The PDK used here is IHP SG13G2 with a modified .lib file: the timing, capacitance and power values were changed, while the .lef, .gds and wire RC files are unchanged. All results below are for the modified .lib, and differ from what the original PDK gives.

`src/rtl/ecc_dmem_scrubber_pkg.sv`:
```
// Hamming-SECDED codeword constants, layout and helper functions for the dmem.
// Shared by the dmem encoder and the background scrubber.
package ecc_dmem_scrubber_pkg;

  localparam int unsigned DW    = 32;
  localparam int unsigned CW    = 39;
  localparam int unsigned SW    = 6;
  localparam int unsigned HMAX  = 38;
  localparam int unsigned CNT_W = 16;

  typedef logic [DW-1:0] dataword_t;
  typedef logic [CW-1:0] codeword_t;
  typedef logic [SW-1:0] syndrome_t;

  // Bits [38:1] hold Hamming positions 1..38, bit [0] is the overall parity.
  typedef struct packed {
    logic [HMAX:1] ham;
    logic          overall;
  } cw_layout_t;

  typedef enum logic [2:0] {
    S_IDLE,
    S_WAIT,
    S_REQ,
    S_RD,
    S_CHK,
    S_WR,
    S_NEXT
  } state_t;

  function automatic logic is_parity_pos(input int unsigned pos);
    return (pos != 32'd0) && ((pos & (pos - 32'd1)) == 32'd0);
  endfunction

  // XOR of the indices of every set Hamming position.
  function automatic syndrome_t ecc_syndrome(input codeword_t cw);
    syndrome_t s;
    s = '0;
    for (int unsigned pos = 1; pos <= HMAX; pos++) begin
      if (cw[6'(pos)]) s = s ^ 6'(pos);
    end
    return s;
  endfunction

  function automatic dataword_t ecc_extract(input codeword_t cw);
    dataword_t   d;
    int unsigned k;
    d = '0;
    k = 0;
    for (int unsigned pos = 1; pos <= HMAX; pos++) begin
      if (!is_parity_pos(pos)) begin
        d[5'(k)] = cw[6'(pos)];
        k++;
      end
    end
    return d;
  endfunction

  // Data into non-power-of-two positions, then parity bits zero the syndrome.
  function automatic codeword_t ecc_encode(input dataword_t d);
    codeword_t   cw;
    syndrome_t   s;
    int unsigned k;
    cw = '0;
    k  = 0;
    for (int unsigned pos = 1; pos <= HMAX; pos++) begin
      if (!is_parity_pos(pos)) begin
        cw[6'(pos)] = d[5'(k)];
        k++;
      end
    end
    s = ecc_syndrome(cw);
    for (int unsigned j = 0; j < SW; j++) begin
      cw[6'(32'd1 << j)] = s[3'(j)];
    end
    cw[0] = ^cw[CW-1:1];
    return cw;
  endfunction

endpackage

```
`src/rtl/ecc_dmem_scrubber_secded_decode.sv`:
```
// Combinational SECDED decoder: classifies a codeword and produces its corrected form.
module ecc_dmem_scrubber_secded_decode
  import ecc_dmem_scrubber_pkg::*;
(
  input  codeword_t cw,
  output dataword_t data_c,
  output codeword_t cw_fix_c,
  output logic      single_c,
  output logic      dbl_c,
  output syndrome_t syndrome_c
);

  cw_layout_t cwl;
  syndrome_t  s;
  logic       p;
  codeword_t  fix;

  assign cwl = cw;

  // Odd overall parity is a single error unless the syndrome points past the codeword.
  always_comb begin
    s        = ecc_syndrome(cw);
    p        = (^cwl.ham) ^ cwl.overall;
    fix      = cw;
    single_c = 1'b0;
    dbl_c    = 1'b0;
    if (p) begin
      if (32'(s) <= HMAX) begin
        fix      = cw ^ (CW'(1) << s);
        single_c = 1'b1;
      end else begin
        dbl_c = 1'b1;
      end
    end else if (s != '0) begin
      dbl_c = 1'b1;
    end
  end

  assign cw_fix_c   = fix;
  assign data_c     = ecc_extract(fix);
  assign syndrome_c = s;

endmodule

```
`src/rtl/ecc_dmem_scrubber.sv`:
```
// Background SECDED scrubber for dmem: walks every word, writes back single-bit
// corrections and counts/flags double-bit errors, sharing the port via req/gnt.
module ecc_dmem_scrubber
  import ecc_dmem_scrubber_pkg::*;
#(
  parameter int unsigned DEPTH    = 64,
  parameter int unsigned AW       = 6,
  parameter int unsigned INTERVAL = 256
) (
  input  logic             clk,
  input  logic             rst,
  input  logic             scrub_en,
  input  logic             loader_done_in,
  output logic             mem_req,
  input  logic             mem_gnt,
  output logic [AW-1:0]    mem_addr,
  output logic             mem_we,
  output logic [CW-1:0]    mem_wdata,
  input  logic [CW-1:0]    mem_rdata,
  output logic             busy,
  output logic [CNT_W-1:0] corr_cnt,
  output logic [CNT_W-1:0] uncorr_cnt,
  output logic [AW-1:0]    last_err_addr,
  output logic             err_irq
);

  localparam int unsigned IW = (INTERVAL > 1) ? $clog2(INTERVAL) : 1;
  localparam logic [IW-1:0] WAIT_LAST = IW'((INTERVAL == 0) ? 0 : INTERVAL - 1);
  localparam logic [AW-1:0] PTR_LAST  = AW'(DEPTH - 1);

  state_t          state_q, state_d;
  logic [AW-1:0]   ptr_q;
  logic [IW-1:0]   wait_q;
  logic            stop_q;
  codeword_t       rd_q;

  logic            wait_done;
  logic            wait_clr, wait_inc, ptr_inc, cap_rd, cap_fix;
  logic            corr_inc, uncorr_inc, err_log;

  dataword_t       dec_data;
  codeword_t       dec_fix;
  logic            dec_single, dec_dbl;
  syndrome_t       dec_syn;
  logic            dec_unused;

  ecc_dmem_scrubber_secded_decode u_dec (
    .cw         (rd_q),
    .data_c     (dec_data),
    .cw_fix_c   (dec_fix),
    .single_c   (dec_single),
    .dbl_c      (dec_dbl),
    .syndrome_c (dec_syn)
  );

  assign dec_unused = ^{dec_data, dec_syn};
  assign wait_done  = (INTERVAL == 0) || (wait_q == WAIT_LAST);
  assign mem_addr   = ptr_q;

  // Next-state and per-cycle control strobes.
  always_comb begin
    state_d    = state_q;
    wait_clr   = 1'b0;
    wait_inc   = 1'b0;
    ptr_inc    = 1'b0;
    cap_rd     = 1'b0;
    cap_fix    = 1'b0;
    corr_inc   = 1'b0;
    uncorr_inc = 1'b0;
    err_log    = 1'b0;
    case (state_q)
      S_IDLE: begin
        wait_clr = 1'b1;
        if (scrub_en && loader_done_in) state_d = S_WAIT;
      end
      S_WAIT: begin
        if (!scrub_en) begin
          state_d  = S_IDLE;
          wait_clr = 1'b1;
        end else if (wait_done) begin
          state_d  = S_REQ;
          wait_clr = 1'b1;
        end else begin
          wait_inc = 1'b1;
        end
      end
      S_REQ: begin
        if (mem_gnt) state_d = S_RD;
      end
      S_RD: begin
        cap_rd  = 1'b1;
        state_d = S_CHK;
      end
      S_CHK: begin
        if (dec_single) begin
          cap_fix = 1'b1;
          err_log = 1'b1;
          state_d = S_WR;
        end else if (dec_dbl) begin
          uncorr_inc = 1'b1;
          err_log    = 1'b1;
          state_d    = S_NEXT;
        end else begin
          state_d = S_NEXT;
        end
      end
      // A lost grant means the CPU may have written this word; re-read it.
      S_WR: begin
        if (mem_gnt) begin
          corr_inc = 1'b1;
          state_d  = S_NEXT;
        end else begin
          state_d = S_REQ;
        end
      end
      S_NEXT: begin
        ptr_inc = 1'b1;
        if (stop_q || !scrub_en) state_d = S_IDLE;
        else if (INTERVAL == 0)  state_d = S_REQ;
        else                     state_d = S_WAIT;
      end
      default: state_d = S_IDLE;
    endcase
  end

  always_ff @(posedge clk or negedge rst) begin
    if (!rst) begin
      state_q       <= S_IDLE;
      ptr_q         <= '0;
      wait_q        <= '0;
      stop_q        <= 1'b0;
      rd_q          <= '0;
      mem_req       <= 1'b0;
      mem_we        <= 1'b0;
      mem_wdata     <= '0;
      busy          <= 1'b0;
      corr_cnt      <= '0;
      uncorr_cnt    <= '0;
      last_err_addr <= '0;
      err_irq       <= 1'b0;
    end else begin
      state_q <= state_d;
      if (wait_clr)      wait_q <= '0;
      else if (wait_inc) wait_q <= wait_q + IW'(1);
      if (ptr_inc) ptr_q <= (ptr_q == PTR_LAST) ? '0 : ptr_q + AW'(1);
      // Remember a mid-word disable so the word finishes before going idle.
      if (state_q == S_IDLE || state_q == S_WAIT) stop_q <= 1'b0;
      else if (!scrub_en)                          stop_q <= 1'b1;
      if (cap_rd)  rd_q      <= mem_rdata;
      if (cap_fix) mem_wdata <= dec_fix;
      mem_req <= (state_d == S_REQ) || (state_d == S_WR);
      mem_we  <= (state_d == S_WR);
      busy    <= !((state_d == S_IDLE) || (state_d == S_WAIT));
      if (corr_inc && (corr_cnt != '1))     corr_cnt   <= corr_cnt + CNT_W'(1);
      if (uncorr_inc && (uncorr_cnt != '1)) uncorr_cnt <= uncorr_cnt + CNT_W'(1);
      if (err_log) last_err_addr <= ptr_q;
      err_irq <= uncorr_inc;
    end
  end

endmodule

```
`config.mk`:
```
export PLATFORM = ihp-sg13g2
export DESIGN_NAME = ecc_dmem_scrubber
export DESIGN_NICKNAME = d
export VERILOG_FILES = /design/src/rtl/ecc_dmem_scrubber_pkg.sv /design/src/rtl/ecc_dmem_scrubber_secded_decode.sv /design/src/rtl/ecc_dmem_scrubber.sv
export SDC_FILE = /design/constraint.sdc
export NUM_CORES = 1
export LEC_CHECK = 0
export BUFFER_PORTS_ARGS = -buffer_cell sg13g2_buf_2
export CAP_MARGIN = 20
export CORE_ASPECT_RATIO = 1.1
export CORE_MARGIN = 22
export CORE_UTILIZATION = 51
export DETAILED_ROUTE_END_ITERATION = 8
export LIB_FILES = /design/modified/sg13g2_stdcell_typ_1p20V_25C.lib
export PLACE_DENSITY_LB_ADDON = 0.08
export SYNTH_ARGS = -nofsm -noshare
export SYNTH_HDL_FRONTEND = slang
export SYNTH_SLANG_ARGS = --single-unit
```
`constraint.sdc`:
```
create_clock -name clk -period 2.7 [get_ports clk]
set_input_delay 0.27 -clock clk [delete_from_list [all_inputs] [get_ports clk]]
set_output_delay 0.27 -clock clk [all_outputs]
set_load 0.02 [all_outputs]
```
`ihp-sg13g2_excerpts/config.mk`:
```
# From ihp-sg13g2/config.mk (excerpt)
# The design's config.mk overrides what is set with ?=.
export DONT_USE_CELLS += \
sg13g2_lgcp_1 \
sg13g2_sighold \
sg13g2_slgcp_1 \
sg13g2_dfrbp_2
export CORE_MARGIN ?= 17.5
export PLACE_DENSITY ?= 0.65
export MIN_ROUTING_LAYER    ?= Metal2
export MAX_ROUTING_LAYER    ?= Metal5
```
`ihp-sg13g2_excerpts/tech.lef`:
```
# From ihp-sg13g2/lef/sg13g2_tech.lef (excerpt)
LAYER Metal2
  TYPE ROUTING ;
  DIRECTION VERTICAL ;
  PITCH 0.48 ;
  WIDTH 0.20 ;
END Metal2
LAYER Metal3
  TYPE ROUTING ;
  DIRECTION HORIZONTAL ;
  PITCH 0.42 ;
  WIDTH 0.20 ;
END Metal3
LAYER Metal4
  TYPE ROUTING ;
  DIRECTION VERTICAL ;
  PITCH 0.48 ;
  WIDTH 0.20 ;
END Metal4
LAYER Metal5
  TYPE ROUTING ;
  DIRECTION HORIZONTAL ;
  PITCH 0.42 ;
  WIDTH 0.20 ;
END Metal5
# From ihp-sg13g2/lef/sg13g2_stdcell.lef (excerpt)
SITE CoreSite
  CLASS CORE ;
  SIZE 0.48 BY 3.78 ;
END CoreSite
```
`ihp-sg13g2_excerpts/setRC.tcl`:
```
# From ihp-sg13g2/setRC.tcl (excerpt)
# kohm/um and pF/um, for estimates until the routed wires are extracted.
set_layer_rc -layer Metal2 -resistance 2.53519E-03 -capacitance 1.69121E-04
set_layer_rc -layer Metal3 -resistance 1.54329E-03 -capacitance 1.82832E-04
set_layer_rc -layer Metal4 -resistance 6.31424E-04 -capacitance 1.66454E-04
set_layer_rc -layer Metal5 -resistance 6.84051E-04 -capacitance 8.57431E-05
set_wire_rc -signal -resistance 2.07259E-03 -capacitance 1.73072E-04
set_wire_rc -clock -resistance 2.48603E-03 -capacitance 1.44812E-04
```
`ihp-sg13g2_excerpts/modified/cells.lib`:
```
/* modified .lib: these are not the original PDK's values */
/* An excerpt, not the whole library; the values are the modified ones that the flow read. Cells:
   for some kinds of gate, the type with the most instances after synthesis of the first run. It
   also covers part of the worst setup path after layout of the first run. Delay tables are given
   for some arcs of that path, cut to the rows and columns near its slews and loads. Where several
   tables fit an arc's edges, the slowest sets its delay; tables that set no delay on this path are
   left out. Further tables are examples, with their first few index points only. Other cells,
   attributes and tables are omitted. */
/* /design/modified/sg13g2_stdcell_typ_1p20V_25C.lib (modified) */
library (sg13g2_stdcell_typ_1p20V_25C) {
  delay_model : table_lookup;
  capacitive_load_unit (1,pf);
  leakage_power_unit : "1pW";
  time_unit : "1ns";
  voltage_unit : "1V";
  nom_voltage : 1.2;
  power_lut_template (POWER_7x7ds1) {
    variable_1 : input_transition_time;
    variable_2 : total_output_net_capacitance;
  }
  lu_table_template (TIMING_DELAY_7x7ds1) {
    variable_1 : input_net_transition;
    variable_2 : total_output_net_capacitance;
  }
  power_lut_template (passive_POWER_7x1ds1) {
    variable_1 : input_transition_time;
  }
  cell (sg13g2_a21oi_1) {
    area : 9.072;
    cell_leakage_power : 41.2117;
    pin (Y) {
      direction : "output";
      function : "!((A1*A2)+B1)";
      max_capacitance : 0.3;
      timing () {
        related_pin : "A1";
        timing_sense : negative_unate;
        timing_type : combinational;
        cell_rise (TIMING_DELAY_7x7ds1) {
          index_1 ("0.0186, 0.0966, 0.174");
          index_2 ("0.001, 0.0234");
          values ( \
            "0.0534776, 0.203721", \
            "0.0828185, 0.240725", \
            "0.0988797, 0.271835" \
          );
        }
      }
    }
    pin (A1) {
      direction : "input";
      capacitance : 0.00277281;
    }
    pin (A2) {
      direction : "input";
      capacitance : 0.00280553;
    }
    pin (B1) {
      direction : "input";
      capacitance : 0.00264803;
    }
  }
  cell (sg13g2_and2_1) {
    area : 9.072;
    cell_leakage_power : 57.7962;
    pin (X) {
      direction : "output";
      function : "(A*B)";
      max_capacitance : 0.3;
      timing () {
        related_pin : "B";
        timing_sense : positive_unate;
        timing_type : combinational;
        cell_rise (TIMING_DELAY_7x7ds1) {
          index_1 ("0.0186, 0.0966");
          index_2 ("0.001, 0.0234");
          values ( \
            "0.133225, 0.262649", \
            "0.19135, 0.322258" \
          );
        }
      }
    }
    pin (A) {
      direction : "input";
      capacitance : 0.00195777;
    }
    pin (B) {
      direction : "input";
      capacitance : 0.00195281;
    }
  }
  cell (sg13g2_and3_1) {
    area : 12.7008;
    pin (X) {
      direction : "output";
      function : "(A*B*C)";
      max_capacitance : 0.3;
      timing () {
        related_pin : "B";
        timing_sense : positive_unate;
        timing_type : combinational;
        cell_rise (TIMING_DELAY_7x7ds1) {
          index_1 ("0.0186, 0.0966, 0.174");
          index_2 ("0.001, 0.0234");
          values ( \
            "0.186317, 0.328195", \
            "0.243988, 0.387222", \
            "0.286805, 0.433169" \
          );
        }
      }
    }
    pin (A) {
      direction : "input";
      capacitance : 0.0019525;
    }
    pin (B) {
      direction : "input";
      capacitance : 0.0019361;
    }
    pin (C) {
      direction : "input";
      capacitance : 0.00194231;
    }
  }
  cell (sg13g2_buf_1) {
    area : 7.2576;
    cell_leakage_power : 76.1187;
    pin (X) {
      direction : "output";
      function : "A";
      max_capacitance : 0.3;
      timing () {
        related_pin : "A";
        timing_sense : positive_unate;
        timing_type : combinational;
        cell_fall (TIMING_DELAY_7x7ds1) {
          index_1 ("0.0966, 0.174, 0.3294, 0.6408");
          index_2 ("0.001, 0.0234");
          values ( \
            "0.0940294, 0.15635", \
            "0.115963, 0.17981", \
            "0.145998, 0.214048", \
            "0.185537, 0.260999" \
          );
        }
      }
    }
    pin (A) {
      direction : "input";
      capacitance : 0.00156174;
    }
  }
  cell (sg13g2_dfrbpq_1) {
    area : 48.9888;
    cell_leakage_power : 306.31;
    pin (Q) {
      direction : "output";
      function : "IQ";
      max_capacitance : 0.3;
    }
    pin (CLK) {
      direction : "input";
      capacitance : 0.00202187;
      internal_power () {
        rise_power (passive_POWER_7x1ds1) {
          index_1 ("0.0186, 0.0966, 0.174");
          values ( \
            "0.00894791, 0.00863501, 0.00865639" \
          );
        }
      }
    }
    pin (D) {
      direction : "input";
      capacitance : 0.00103632;
    }
    pin (RESET_B) {
      direction : "input";
      capacitance : 0.00371326;
    }
    ff (IQ,IQN) {
      clear : "RESET_B'";
      clocked_on : "CLK";
      next_state : "D";
    }
  }
  cell (sg13g2_dfrbpq_2) {
    area : 50.8032;
    pin (Q) {
      direction : "output";
      function : "IQ";
      max_capacitance : 0.6;
      timing () {
        related_pin : "CLK";
        timing_sense : non_unate;
        timing_type : rising_edge;
        cell_rise (TIMING_DELAY_7x7ds1) {
          index_1 ("0.0186, 0.0966");
          index_2 ("0.001, 0.0468");
          values ( \
            "0.172503, 0.246422", \
            "0.211179, 0.285089" \
          );
        }
      }
    }
    pin (CLK) {
      direction : "input";
      capacitance : 0.00202871;
    }
    pin (D) {
      direction : "input";
      capacitance : 0.00103899;
    }
    pin (RESET_B) {
      direction : "input";
      capacitance : 0.00374543;
    }
    ff (IQ,IQN) {
      clear : "RESET_B'";
      clocked_on : "CLK";
      next_state : "D";
    }
  }
  cell (sg13g2_inv_1) {
    area : 5.4432;
    cell_leakage_power : 37.8019;
    pin (Y) {
      direction : "output";
      function : "!(A)";
      max_capacitance : 0.3;
      timing () {
        related_pin : "A";
        timing_sense : negative_unate;
        timing_type : combinational;
        cell_rise (TIMING_DELAY_7x7ds1) {
          index_1 ("0.0186, 0.0966, 0.174");
          index_2 ("0.001, 0.0234");
          values ( \
            "0.0390729, 0.161304", \
            "0.0756835, 0.24202", \
            "0.0939727, 0.305957" \
          );
        }
      }
    }
    pin (A) {
      direction : "input";
      capacitance : 0.00252336;
    }
  }
  cell (sg13g2_mux2_1) {
    area : 18.144;
    cell_leakage_power : 135.486;
    pin (X) {
      direction : "output";
      function : "(!S*A0)+(S*A1)";
      max_capacitance : 0.3;
      timing () {
        related_pin : "A0";
        timing_sense : positive_unate;
        timing_type : combinational;
        cell_rise (TIMING_DELAY_7x7ds1) {
          index_1 ("0.0186, 0.0966, 0.174");
          index_2 ("0.001, 0.0234, 0.039");
          values ( \
            "0.0832059, 0.157582, 0.204333", \
            "0.120608, 0.195335, 0.242187", \
            "0.14606, 0.221728, 0.26873" \
          );
        }
      }
      internal_power () {
        related_pin : "S";
        rise_power (POWER_7x7ds1) {
          index_1 ("0.0186, 0.0966");
          index_2 ("0.001, 0.0234, 0.039");
          values ( \
            "0.0108921, 0.0113488, 0.0113818", \
            "0.0107825, 0.0112161, 0.0112862" \
          );
        }
      }
    }
    pin (A0) {
      direction : "input";
      capacitance : 0.00255811;
    }
    pin (A1) {
      direction : "input";
      capacitance : 0.00265384;
    }
    pin (S) {
      direction : "input";
      capacitance : 0.00464629;
    }
  }
  cell (sg13g2_nand2_1) {
    area : 7.2576;
    cell_leakage_power : 62.5591;
    pin (Y) {
      direction : "output";
      function : "!(A*B)";
      max_capacitance : 0.3;
    }
    pin (A) {
      direction : "input";
      capacitance : 0.00210673;
    }
    pin (B) {
      direction : "input";
      capacitance : 0.00217403;
    }
  }
  cell (sg13g2_nand3_1) {
    area : 9.072;
    pin (Y) {
      direction : "output";
      function : "!(A*B*C)";
      max_capacitance : 0.3;
      timing () {
        related_pin : "B";
        timing_sense : negative_unate;
        timing_type : combinational;
        cell_rise (TIMING_DELAY_7x7ds1) {
          index_1 ("0.0186, 0.0966");
          index_2 ("0.001, 0.0234");
          values ( \
            "0.0502132, 0.158262", \
            "0.0969799, 0.231919" \
          );
        }
      }
    }
    pin (A) {
      direction : "input";
      capacitance : 0.00210223;
    }
    pin (B) {
      direction : "input";
      capacitance : 0.00219693;
    }
    pin (C) {
      direction : "input";
      capacitance : 0.00217479;
    }
  }
  cell (sg13g2_nor2_1) {
    area : 7.2576;
    cell_leakage_power : 42.291;
    pin (Y) {
      direction : "output";
      function : "!(A+B)";
      max_capacitance : 0.3;
      timing () {
        related_pin : "A";
        timing_sense : negative_unate;
        timing_type : combinational;
        cell_rise (TIMING_DELAY_7x7ds1) {
          index_1 ("0.0186, 0.0966");
          index_2 ("0.001, 0.0234, 0.039");
          values ( \
            "0.0486596, 0.200584, 0.304727", \
            "0.0761083, 0.236686, 0.34118" \
          );
        }
      }
    }
    pin (A) {
      direction : "input";
      capacitance : 0.00243254;
    }
    pin (B) {
      direction : "input";
      capacitance : 0.00233525;
    }
  }
  cell (sg13g2_o21ai_1) {
    area : 9.072;
    cell_leakage_power : 78.5168;
    pin (Y) {
      direction : "output";
      function : "!((A1+A2)*B1)";
      max_capacitance : 0.3;
      timing () {
        related_pin : "A1";
        timing_sense : negative_unate;
        timing_type : combinational;
        cell_rise (TIMING_DELAY_7x7ds1) {
          index_1 ("0.0186, 0.0966");
          index_2 ("0.001, 0.0234, 0.039");
          values ( \
            "0.127667, 0.427128, 0.632179", \
            "0.182115, 0.489021, 0.694614" \
          );
        }
      }
    }
    pin (A1) {
      direction : "input";
      capacitance : 0.00286582;
    }
    pin (A2) {
      direction : "input";
      capacitance : 0.00283951;
    }
    pin (B1) {
      direction : "input";
      capacitance : 0.00272819;
    }
  }
  cell (sg13g2_or2_1) {
    area : 9.072;
    cell_leakage_power : 40.2132;
    pin (X) {
      direction : "output";
      function : "(A+B)";
      max_capacitance : 0.3;
      timing () {
        related_pin : "A";
        timing_sense : positive_unate;
        timing_type : combinational;
        cell_rise (TIMING_DELAY_7x7ds1) {
          index_1 ("0.0186, 0.0966, 0.174");
          index_2 ("0.001, 0.0234, 0.039");
          values ( \
            "0.0901867, 0.195746, 0.265238", \
            "0.149649, 0.256045, 0.325622", \
            "0.187995, 0.295782, 0.365294" \
          );
        }
      }
    }
    pin (A) {
      direction : "input";
      capacitance : 0.00214781;
    }
    pin (B) {
      direction : "input";
      capacitance : 0.00199849;
    }
  }
  cell (sg13g2_xnor2_1) {
    area : 14.5152;
    cell_leakage_power : 81.8021;
    pin (Y) {
      direction : "output";
      function : "!(A^B)";
      max_capacitance : 0.3;
      timing () {
        related_pin : "A";
        timing_sense : positive_unate;
        timing_type : combinational;
        when : "B";
        cell_rise (TIMING_DELAY_7x7ds1) {
          index_1 ("0.0186, 0.0966");
          index_2 ("0.001, 0.0234");
          values ( \
            "0.102095, 0.197264", \
            "0.145474, 0.242022" \
          );
        }
      }
      internal_power () {
        related_pin : "B";
        rise_power (POWER_7x7ds1) {
          index_1 ("0.0186, 0.0966");
          index_2 ("0.001, 0.0234, 0.039");
          values ( \
            "0.00811375, 0.00808003, 0.00789595", \
            "0.00776982, 0.00793062, 0.00789155" \
          );
        }
      }
    }
    pin (A) {
      direction : "input";
      capacitance : 0.00416012;
    }
    pin (B) {
      direction : "input";
      capacitance : 0.00376535;
    }
  }
}
```
# results with the modified .lib
---- Word-level counts from Yosys, hierarchy flattened ----
Index checks and enable logic that the tools add are counted.
cells by class
  magnitude comparators ................... 1
  add/sub/neg operators ................... 4
  multiplexer cells ....................... 75
  shifts and indexed selects .............. 1
  eq/ne operators ......................... 14
  reduce and logical (&&, ||, !) cells .... 14
  bitwise logic cells ..................... 39
operator list
  operator               count
  $mux 5                 16
  $mux 39                2
  $mux 6                 8
  $not 3->3              13
  $shl 1x6->39 const A   1
  $xor 39x39->39         1
  $reduce_xor 38->1      1
  $add 16x1->16 const B  2
  $mux 4                 8
  $ne 16x16->1 const B   2
  $mux 3                 9
  $not 2->2              13
  $mux 1                 25
  $pmux 3 s7             1
  $not 4->4              5
  $mux 8                 2
  $eq 3x3->1 const B     4
  $eq 3x2->1 const B     3
  $add 8x1->8 const B    1
  $eq 8x8->1 const B     1
  $add 6x1->6 const B    1
  $eq 3x1->1 const B     2
  $eq 6x6->1 const B     1
  $le 6x6->1 const B     1
  other kinds (12)       25
word-level totals
  output and inout port bits .............. 87
  input port bits ......................... 44
  logic and storage cells ................. 161
  flip-flop bits (word level) ............. 138

---- Logic depth before layout (Yosys ltp) ----
Gate-level depths: netlist of the first run.
  word-level depth ........................ 78
  gate-level depth with buffers ........... 14
  gate-level depth less buffers ........... 10

---- Cells and area by module ----
Synthesis of the first run repeated with hierarchy kept, for this count alone.
unflattened totals
  cell total of the unflattened synthesis .. 666
  area, all modules ....................... 13245.0 um^2
by module, submodules not included
  module                           area an instance (um^2)  instances  cells each
  ecc_dmem_scrubber                10499.9                  1          433
  ecc_dmem_scrubber_secded_decode  2745.2                   1          233

---- Least setup slack after synthesis of the first run ----
Ideal clock, no wire load.
  path type ............................... register to register
  start ................................... register uncorr_cnt[0]
  end ..................................... register uncorr_cnt[13]
  path buffers ............................ 4
  cell stages (with the launch flop) ...... 15
  setup slack ............................. -0.018 ns
  data required time ...................... 2.556 ns
  data arrival time ....................... 2.575 ns
  cells stage by stage .................... dfrbpq_1 and2_1 buf_2 and3_1 and2_1 and2_1 and3_1 and3_1 and2_1 buf_2 nand4_1 buf_1 buf_2 nand4_1 xnor2_1
on the way
  word-level cells in the longest chain between the ends .. 2
ends and longest elaborated chain
  what                                                   line                      source
  from (decl)                                            ecc_dmem_scrubber.sv:22   output logic [CNT_W-1:0] uncorr_cnt,
  from (signal assigned)                                 ecc_dmem_scrubber.sv:155  if (uncorr_inc && (uncorr_cnt != '1)) uncorr_cnt <= uncorr_cnt + CNT_W'(1);
  branches (longest 2 deep; another with $add 16x1->16)  n/a
Several ways; the timed one is not identified.
A chain may end at the register's enable or synchronous reset.

---- Final worst setup path of the first run ----
  start ................................... register uncorr_cnt[3]
  end ..................................... register uncorr_cnt[9]
The elaborated chain is that of the path after synthesis.

---- The excerpt's cells in the synthesized netlist of the first run ----
cells by type
  cell type                      count  area (um^2)
  dfrbpq_1                       138    6760.5
  xnor2_1                        127    1843.4
  nand2_1                        63     457.2
  mux2_1                         53     961.6
  buf_1                          47     341.1
  o21ai_1                        43     390.1
  nor2_1                         22     159.7
  and2_1                         17     154.2
  nand3_1                        17     154.2
  and3_1                         7      88.9
  a21oi_1                        5      45.4
  inv_1                          5      27.2
  or2_1                          2      18.1
  types not in the excerpt (16)  135    1554.9
  total                          681    12956.6

---- Worst setup path after layout of the first run, arc by arc ----
With extracted wires. A load is pins plus wire; the timer also models wire resistance, so a delay can differ from the table's value at that load.
launch
  path type ............................... register to register
  clock arrival at the launching flip-flop .. 0.3564 ns
arc by arc
  cell type  pins      edges         wire delay to the input (ns)  input slew (ns)  load capacitance (pF)  cell delay (ns)
  dfrbpq_2   CLK -> Q  rise -> rise  0.0000                        0.0268           0.0112                 0.1930
  and2_1     A -> X    rise -> rise  0.0001                        0.0379           0.0092                 0.1869
  and3_1     A -> X    rise -> rise  0.0001                        0.0923           0.0078                 0.2690
  and2_1     B -> X    rise -> rise  0.0000                        0.0936           0.0095                 0.2385
  and2_1     A -> X    rise -> rise  0.0001                        0.0960           0.0086                 0.2293
  and3_1     B -> X    rise -> rise  0.0001                        0.0909           0.0096                 0.2950
  and3_1     B -> X    rise -> rise  0.0001                        0.1060           0.0061                 0.2818
  and2_1     B -> X    rise -> rise  0.0001                        0.0817           0.0058                 0.2081
  nand4_1    A -> Y    rise -> fall  0.0000                        0.0702           0.0069                 0.2089
  buf_1      A -> X    fall -> fall  0.0001                        0.2009           0.0101                 0.1472
  buf_8      A -> X    fall -> fall  0.0001                        0.0491           0.0164                 0.0913
  nand3_1    B -> Y    fall -> rise  0.0001                        0.0249           0.0075                 0.0860
  xnor2_1    A -> Y    rise -> rise  0.0001                        0.0859           0.0028                 0.1473
end of the path
  data arrival time ....................... 2.9398 ns
  data required time ...................... 2.9129 ns
  setup slack ............................. -0.0269 ns

# results with the modified .lib
==> results of run 1 <==
-- routing by layer --
| metal | wire, um | part of all wire | GRT usage | vias up |
|---|---|---|---|---|
| Metal1 | - | - | - | 2936 |
| Metal2 | 15270 | 0.57 | 0.2261 | 2499 |
| Metal3 | 10470 | 0.39 | 0.1220 | 88 |
| Metal4 | 941 | 0.035 | 0 | 0 |
| Metal5 | 0 | 0 | 0 | - |
-- path summary, 6_finish.rpt --
kind                                from            end  slack [ns]
setup / recovery           uncorr_cnt[3]  uncorr_cnt[9]       -0.03
hold / removal             mem_rdata[21]       rd_q[21]        0.11
setup reg to reg           uncorr_cnt[3]  uncorr_cnt[9]       -0.03
hold reg to reg            uncorr_cnt[3]  uncorr_cnt[3]        0.30
max in group asynchronous            rst      wait_q[3]        1.73
min in group asynchronous            rst       rd_q[30]        0.34
-- flip-flops by register name, indices dropped and copies added (netlist names), 3 cells and up --
register,flops
corr_cnt,16
last_err_addr,6
mem_addr,6
mem_wdata,39
rd_q,39
state_q,3
uncorr_cnt,16
wait_q,8
-- metrics by stage --
| step | utilization | std cells | TNS, ns | power, mW | hold slack, ns |
|---|---|---|---|---|---|
| global route | 0.6771 | 969 | -4.632 | 6.539 | 0.07459 |
| floorplan | - | 681 | 0 | 2.933 | 0.3076 |
| finish | 0.6771 | 969 | -0.1113 | 6.291 | 0.1146 |
| CTS | 0.6366 | 923 | 0 | 6.050 | 0.09139 |
| detailed placement | 0.5715 | 858 | -1.859 | 3.324 | 0.3052 |
| global placement | 0.5715 | 858 | -0.04801 | 3.302 | 0.2969 |
-- synth_stat cells --
library cell,number
nand4_1,13
a22oi_1,1
xor2_1,30
dfrbpq_1,138
a21oi_1,5
and4_1,2
a221oi_1,1
nor2b_1,10
nand3_1,17
nor3_1,21
mux4_1,1
o21ai_1,43
nand2b_1,18
buf_8,3
inv_1,5
a21o_1,2
nand2_1,63
nor2_1,22
and2_1,17
nor3_2,1
nor4_1,10
mux2_1,53
and3_1,7
xnor2_1,127
or2_1,2
nand3b_1,4
buf_1,47
buf_2,17
or4_1,1
-- cell families (layout without fill, tap and decap cells) --
family	Yosys count	in the layout	synth area share
multiplexers	54	54	0.07716
buffers and inverters	72	360	0.04579
flip-flops	138	138	0.5218
AND/OR/NAND/NOR	208	208	0.1419
AO/OA/AOI/OAI	52	52	0.03753
XOR/XNOR	157	157	0.1759
-- where the power goes --
part | internal [mW] | switching, mW
Clock | 2.13 | 0.578
Sequential | 2.25 | 0.0198
Combinational | 0.656 | 0.657
-- timing repair --
action                     in CTS  in global routing
setup endpoints to repair      22                 60
pin swaps                       5                110
gates resized for setup         0                111
setup buffers                   6                 46
-- layout make-up --
type / instances / area [um^2] / area share
Multi-Input combinational cell: 471 / 5835 / 0.3416
Inverter: 5 / 27.22 / 0.001593
Timing Repair Buffer: 296 / 2841 / 0.1663
Clock buffer: 59 / 1595 / 0.09337
Sequential cell: 138 / 6782 / 0.3971
-- critical path: cells and delay by family (launching register included) --
family                 cells  cell delay, ns
flip-flops                 1            0.19
AND/OR/NAND/NOR            9            2.01
buffers and inverters      2            0.24
XOR/XNOR                   1            0.15
==> run_results.csv, run 1 <==
group,metric,value,unit
sta,fin_crit,2.727,ns
floorplanning,nWellTaps,0,
logic_synthesis,ys_ff_latch,138,
placement,placed_area,14420,um^2
run,cap_violations,0,
min_path,holdPathStages,2,
critical_path,end_kind,"flip-flop",
finish,final_common_cell,"buf_2",
sta,rsz0062_at_grt,"yes",
sta,setup-violations-final,8,
sta,max_freq,366.7,MHz
placement,place_ws,-0.1860,ns
placement,dpl.hpwl,20140,um
global_routing,grt_max_degree,17,
placement,io_buffers,130,
placement,gp_congestion,0.5620,
power,powerDensity,368.3,nW/um^2
sta,finalCritPeriodShare,1.010,
logic_synthesis,synth_area_leaders,"dfrbpq_1 52%, xnor2_1 14%, mux2_1 7.4%, nand2_1 3.5%, xor2_1 3.4%",
logic_synthesis,synth_top_area_cell,"dfrbpq_1",
critical_path,cp_common_cell,"and2_1",
finish,drive_above_1_share,0.2931,
run_status,violations,"fanout limit, setup timing",
finish,fillers,1173,
logic_synthesis,synth.distinct_cells,29,
sta,slew_headroom,0.8486,
clocking,clockRootBuffer,"buf_8",
min_path,holdCritPathClass,"in -> reg",
power,max-vdd-ir-drop,10.52,mV
detailed_routing,drt_pass1_iterations,4,
floorplanning,start_util,0.5136,
detailed_routing,final_antenna_net_count,0,
critical_path,worst_path_max_delay_cell,"and3_1",
detailed_routing,routedWlPerCell,27.53,um
clocking,clk_path_buf_depth,3,
finish,final_area,17080,um^2
clocking,numCtsBuffers,49,
global_routing,grt.total_usage,0.08399,
global_routing,grt-ovfl-total,0,
critical_path,crit_fanout,5,
finish,fin_nets,1005,
critical_path,worstPathCellList,"and2_1 > and3_1 > and2_1 > and2_1 > and3_1 > and3_1 > and2_1 > nand4_1 > buf_1 > buf_8 > nand3_1 > xnor2_1",
floorplanning,io_pins,131,
power,leakagePower,419.9,nW
detailed_routing,drc,0,
global_routing,grt_pass1_wl,39690,um
clocking,clk_latency,0.36,ns
critical_path,start_kind,"flip-flop",
detailed_routing,via_count,5523,
critical_path,reg2reg_depth,12,
finish,syn_to_final_growth,31.83,%
clocking,cts_sinks,138,
logic_synthesis,postSynthCellCount,681,
floorplanning,dieArea,41380,um^2
detailed_routing,drt_iter0_drc,207,
sta,hold_viol_final,0,
critical_path,cpPeakStageDelay,0.29,ns
finish,diodes,0,
floorplanning,die_y,211.2,um
logic_synthesis,ys_warn_count,1,
logic_synthesis,syn_area,12960,um^2
floorplanning,die_x,196.0,um
clocking,cts_hold_buf,0,
global_routing,antenna_found_initial,0,
global_routing,grt_pass1_vias,5699,
detailed_routing,finalWirelength,26680,um
logic_synthesis,synth_top_area_frac,0.5218,
finish,final_cell_mix,"161 x buf_2, 127 x xnor2_1, 126 x dfrbpq_1",
logic_synthesis,syn-num-nets,725,
logic_synthesis,syn-mean-instance-area,19.03,um^2
clocking,h-tree-depth,5,
critical_path,worstSetupPathType,"reg -> reg",
critical_path,critPathRequiredTime,2.91,ns
logic_synthesis,seq_area_frac_synth,0.5218,
detailed_routing,via_per_inst,5.700,
sta,clock-skew-final,0.007362,ns
sta,layout_setup_ws,-0.02689,ns
sta,worst_pin_slew,0.3796,ns
floorplanning,core,25230,um^2
clocking,path_clk_slew,0.03,ns
critical_path,arrival,2.94,ns
sta,drv_fanout,1,
floorplanning,num_rows,44,
sta,drv_slew,0,
clocking,cts_tree,"built",
run_status,status,"finished, violations left",
Note: power is estimated with default switching activity, not from simulation.
==> inputs of run 2 (changes only) <==
--- a/config.mk
+++ b/config.mk
@@ -13,6 +13,7 @@
 export DETAILED_ROUTE_END_ITERATION = 8
 export LIB_FILES = /design/modified/sg13g2_stdcell_typ_1p20V_25C.lib
 export PLACE_DENSITY_LB_ADDON = 0.08
+export RECOVER_POWER = 100
 export SYNTH_ARGS = -nofsm -noshare
 export SYNTH_HDL_FRONTEND = slang
 export SYNTH_SLANG_ARGS = --single-unit
# results with the modified .lib
==> run_results.csv, run 2 (synthesis results as in run 1) <==
group,metric,value,unit
critical_path,crit_family,"XOR/XNOR gates",
detailed_routing,metal3_wirelength,10450,um
sta,finalCritPeriodShare,1.002,
floorplanning,start_util,0.5136,
detailed_routing,finalWirelength,26630,um
detailed_routing,drt_pass1_iterations,4,
sta,max_freq,369.5,MHz
finish,fin_nets,1005,
clocking,numCtsBuffers,49,
clocking,h-tree-depth,5,
finish,final_cell_mix,"184 x buf_1, 127 x xnor2_1, 126 x dfrbpq_1",
floorplanning,nWellTaps,0,
detailed_routing,dr_wl_metal4,836,um
sta,fin_hold_ws,0.1149,ns
global_routing,grt.total_usage,0.08399,
clocking,clockRootBuffer,"buf_8",
finish,final_common_cell,"buf_1",
critical_path,worst_path_max_delay_cell,"xor2_1",
critical_path,timing.critical_path.buf_inv,5,
power,swShare,0.1987,
sta,slew_headroom,0.8480,
global_routing,grt-ovfl-total,0,
power,clock_power_share,0.430,
global_routing,grt_pass1_vias,5699,
critical_path,rrSetupSlack,-0.006,ns
critical_path,cp_common_cell,"xnor2_1",
finish,syn_to_final_growth,30.99,%
sta,rsz0062_at_grt,"yes",
critical_path,arrival,2.93,ns
clocking,clk_path_buf_depth,3,
finish,largestRegisters,"mem_wdata: 39 flops, rd_q: 39 flops",
clocking,cts_sinks,138,
finish,multiInputGateArea,5835,um^2
power,powerDensity,370.3,nW/um^2
power,p_int,5.036,mW
detailed_routing,routedWlPerCell,27.48,um
placement,placed_cells,858,
detailed_routing,wl_metal2,15340,um
run,cap_violations,0,
finish,drive_above_1_share,0.2312,
critical_path,worstPathCellList,"xnor2_1 > buf_2 > xnor2_1 > xnor2_1 > xor2_1 > xnor2_1 > buf_1 > buf_1 > nor4_2 > and3_1 > nor3_2 > buf_8 > buf_16 > nand4_1 > xnor2_1",
floorplanning,dieArea,41380,um^2
detailed_routing,drt_iter0_drc,254,
critical_path,end_kind,"flip-flop",
detailed_routing,via_per_inst,5.721,
detailed_routing,drc,0,
clocking,cts_hold_buf,0,
placement,place_ws,-0.1860,ns
critical_path,cpPeakStageDelay,0.24,ns
min_path,whs_endpoint,"rd_q[21]",
sta,layout_setup_ws,-0.006222,ns
sta,clock-skew-final,0.007100,ns
finish,fillers,1192,
power,max-vdd-ir-drop,10.51,mV
critical_path,reg2reg_depth,15,
floorplanning,num_rows,44,
run_status,violations,"fanout limit, setup timing",
placement,gp_congestion,0.5620,
critical_path,r2r_end,"uncorr_cnt[8]",
finish,diodes,0,
power,power_frac_seq,0.362,
critical_path,start_kind,"flip-flop",
run_status,status,"finished, violations left",
sta,drv_fanout,1,
global_routing,grt_pass1_wl,39690,um
detailed_routing,via_count,5544,
critical_path,critPathRequiredTime,2.92,ns
global_routing,grt_max_degree,17,
power,power,6.285,mW
floorplanning,core,25230,um^2
power,p_comb_frac,0.208,
detailed_routing,final_antenna_net_count,0,
sta,setup-violations-final,3,
floorplanning,die_x,196.0,um
finish,utilization,0.6728,
clocking,path_clk_slew,0.03,ns
sta,worst_pin_slew,0.3811,ns
critical_path,timing.rr.start,"rd_q[27]",
clocking,cts_tree,"built",
power,leakagePower,420.0,nW
global_routing,antenna_found_initial,0,
power,switchingPower,1.249,mW
clocking,clk_latency,0.36,ns
critical_path,crit_fanout,8,
placement,dpl.hpwl,20140,um
finish,instances_no_fill,969,
sta,fin_crit,2.706,ns
critical_path,worstSetupPathType,"reg -> reg",
floorplanning,io_pins,131,
min_path,holdCritPathClass,"in -> reg",
sta,drv_slew,0,
placement,io_buffers,130,
min_path,holdPathStages,2,
finish,layout.area.seq,6782,um^2
sta,hold_viol_final,0,
min_path,hold_start,"mem_rdata[21]",
floorplanning,die_y,211.2,um
-- run 2: worst max path at each step --
stage	start	end	cells past startpoint
floorplan	uncorr_cnt[0]	uncorr_cnt[13]	14
global placement	uncorr_cnt[2]	uncorr_cnt[3]	11
detailed placement	uncorr_cnt[2]	uncorr_cnt[3]	11
CTS	uncorr_cnt[2]	uncorr_cnt[13]	12
global route	uncorr_cnt[3]	uncorr_cnt[9]	12
finish	rd_q[27]	uncorr_cnt[8]	15
-- run 2: metrics by stage --
stage               TNS (ns)  cell area (um^2)
finish              -0.01545             16970
floorplan                  0             12960
CTS                        0             16060
global route          -4.631             16970
global placement    -0.04801             14420
detailed placement    -1.859             14420
-- run 2: per-layer routing --
metal,GRT usage,part of all wire,up-vias
Metal1,-,-,2934
Metal2,0.2261,0.58,2511
Metal3,0.1220,0.39,99
Metal4,0,0.031,0
Metal5,0,0,-
-- run 2: repair_timing --
item,CTS,global route
endpoints found under the setup margin,22,60
setup buffers,6,46
pin swaps,5,110
hold endpoints to repair,0,0
gates resized for setup,0,111
-- run 2: power by group through the flow --
stage,clock [mW],combinational [mW],sequential (mW)
global route,2.84,1.42,2.28
CTS,2.73,1.05,2.27
floorplan,0,0.656,2.28
detailed placement,0,1.03,2.29
finish,2.70,1.31,2.27
global placement,0,1.01,2.29
-- run 2: worst register-to-register path, stage by stage (launching register included) --
cell	delay, ns
dfrbpq_1	0.22
xnor2_1	0.15
buf_2	0.12
xnor2_1	0.14
xnor2_1	0.22
xor2_1	0.25
xnor2_1	0.19
buf_1	0.11
buf_1	0.10
nor4_2	0.06
and3_1	0.25
nor3_2	0.16
buf_8	0.13
buf_16	0.08
nand4_1	0.22
xnor2_1	0.19
-- run 2: layout make-up --
class | count | share of cell area
Multi-Input combinational cell | 471 | 0.3438
Inverter | 5 | 0.001604
Clock buffer | 59 | 0.09397
Sequential cell | 138 | 0.3996
Timing Repair Buffer | 296 | 0.1610
==> inputs of run 3 (changes only) <==
--- a/config.mk
+++ b/config.mk
@@ -5,12 +5,12 @@
 export SDC_FILE = /design/constraint.sdc
 export NUM_CORES = 1
 export LEC_CHECK = 0
-export BUFFER_PORTS_ARGS = -buffer_cell sg13g2_buf_2
 export CAP_MARGIN = 20
 export CORE_ASPECT_RATIO = 1.1
 export CORE_MARGIN = 22
-export CORE_UTILIZATION = 51
+export CORE_UTILIZATION = 56
 export DETAILED_ROUTE_END_ITERATION = 8
+export DONT_BUFFER_PORTS = 1
 export LIB_FILES = /design/modified/sg13g2_stdcell_typ_1p20V_25C.lib
 export PLACE_DENSITY_LB_ADDON = 0.08
 export RECOVER_POWER = 100
# results with the modified .lib
==> run_results.csv, run 3 (synthesis results as in run 1) <==
group,metric,value,unit
detailed_routing,metal3_wirelength,10100,um
sta,drv_fanout,1,
sta,clock-skew-final,0.02377,ns
sta,layout_setup_ws,-0.05491,ns
global_routing,grt_max_degree,139,
sta,worst_pin_slew,0.3875,ns
power,leakagePower,365.0,nW
sta,drv_slew,0,
detailed_routing,finalWirelength,24480,um
floorplanning,start_util,0.5649,
floorplanning,die_x,189.0,um
finish,final_cell_mix,"127 x xnor2_1, 127 x dfrbpq_1, 104 x buf_1",
global_routing,antenna_found_initial,0,
floorplanning,die_y,203.5,um
placement,gp_congestion,0.5459,
clocking,h-tree-depth,5,
global_routing,grt-ovfl-total,0,
placement,io_buffers,0,
sta,max_freq,363.0,MHz
sta,setup-violations-final,11,
clocking,numCtsBuffers,49,
placement,place_ws,-0.1628,ns
global_routing,grt.total_usage,0.08092,
finish,drive_above_1_share,0.1726,
detailed_routing,wl_metal2,13880,um
critical_path,crit_fanout,6,
detailed_routing,routedWlPerCell,29.14,um
sta,hold_viol_final,0,
placement,placed_area,13090,um^2
critical_path,arrival,2.96,ns
finish,largestRegisters,"mem_wdata: 39 flops, rd_q: 39 flops",
finish,final_area,16140,um^2
detailed_routing,drt_pass1_iterations,4,
critical_path,rrSetupSlack,-0.05,ns
sta,fin_hold_ws,0.02557,ns
global_routing,grt_pass1_wl,35300,um
finish,syn_to_final_growth,24.60,%
clocking,clk_latency,0.36,ns
placement,placed_cells,707,
min_path,holdCritPathClass,"in -> async",
clocking,path_clk_slew,0.03,ns
detailed_routing,final_antenna_net_count,0,
clocking,cts_sinks,138,
floorplanning,io_pins,131,
detailed_routing,drc,0,
sta,rsz0062_at_grt,"yes",
critical_path,r2r_end,"uncorr_cnt[8]",
finish,diodes,0,
floorplanning,dieArea,38470,um^2
clocking,clockRootBuffer,"buf_8",
power,power,6.148,mW
run_status,violations,"fanout limit, setup timing",
critical_path,end_kind,"flip-flop",
finish,utilization,0.7038,
sta,slew_headroom,0.8455,
floorplanning,core,22940,um^2
critical_path,critPathRequiredTime,2.91,ns
detailed_routing,via_count,5069,
run,cap_violations,0,
run_status,status,"finished, violations left",
finish,fin_nets,876,
critical_path,timing.rr.start,"uncorr_cnt[1]",
sta,fin_crit,2.755,ns
floorplanning,num_rows,42,
floorplanning,nWellTaps,0,
finish,instances_no_fill,840,
critical_path,worstSetupPathType,"reg -> reg",
detailed_routing,drt_iter0_drc,216,
detailed_routing,dr_wl_metal4,503,um
power,max-vdd-ir-drop,4.723,mV
clocking,cts_tree,"built",
sta,tns,-0.3160,ns
finish,fillers,977,
critical_path,start_kind,"flip-flop",
detailed_routing,via_per_inst,6.035,
placement,dpl.hpwl,17790,um
sta,finalCritPeriodShare,1.020,
clocking,clk_path_buf_depth,3,
power,powerDensity,380.8,nW/um^2
global_routing,grt_pass1_vias,4942,
critical_path,reg2reg_depth,12,
run 3: how the worst max path moves through the flow:
stage / start / end / slack, ns / depth (start not counted)
6_report: uncorr_cnt[1] / uncorr_cnt[8] / -0.05 / 12
5_1_grt: uncorr_cnt[1] / uncorr_cnt[8] / -0.23 / 12
4_1_cts: rd_q[35] / uncorr_cnt[3] / 0.004 / 13
3_5_place_dp: rd_q[17] / mem_wdata[7] / -0.16 / 12
3_3_place_gp: rd_q[17] / mem_wdata[6] / -0.06 / 12
2_1_floorplan: uncorr_cnt[0] / uncorr_cnt[13] / 0.04 / 14
run 3: final cells by class:
class / instances / area [um^2] / share of cell area
Inverter: 5 / 27.22 / 0.001686
Clock buffer: 59 / 1595 / 0.09879
Sequential cell: 138 / 6780 / 0.4200
Multi-Input combinational cell: 471 / 5766 / 0.3572
Timing Repair Buffer: 167 / 1976 / 0.1224
run 3: power breakdown:
group          switching, mW  internal (mW)
Clock                  0.565           2.13
Sequential            0.0198           2.26
Combinational          0.559          0.623
Total                   1.14           5.00
run 3: critical path, stage by stage (launching register included):
cell	delay, ns
dfrbpq_2	0.18
and2_1	0.18
and3_1	0.26
and2_1	0.21
and2_1	0.21
and3_1	0.30
and3_1	0.30
and2_1	0.24
nand4_1	0.22
buf_2	0.15
buf_2	0.11
nand4_1	0.10
xnor2_1	0.15
run 3: timing repair:
item	CTS	global route
endpoints found under the hold margin	0	28
hold buffers	0	23
setup buffers	8	43
pin swaps	13	76
gates resized for setup	2	101
setup endpoints to repair	40	60
run 3: metal layers:
layer,vias to the layer above,GRT usage,share of wire
Metal4,0,0,0.021
Metal1,2669,-,-
Metal2,2326,0.2101,0.57
Metal5,-,0,0
Metal3,74,0.1236,0.41
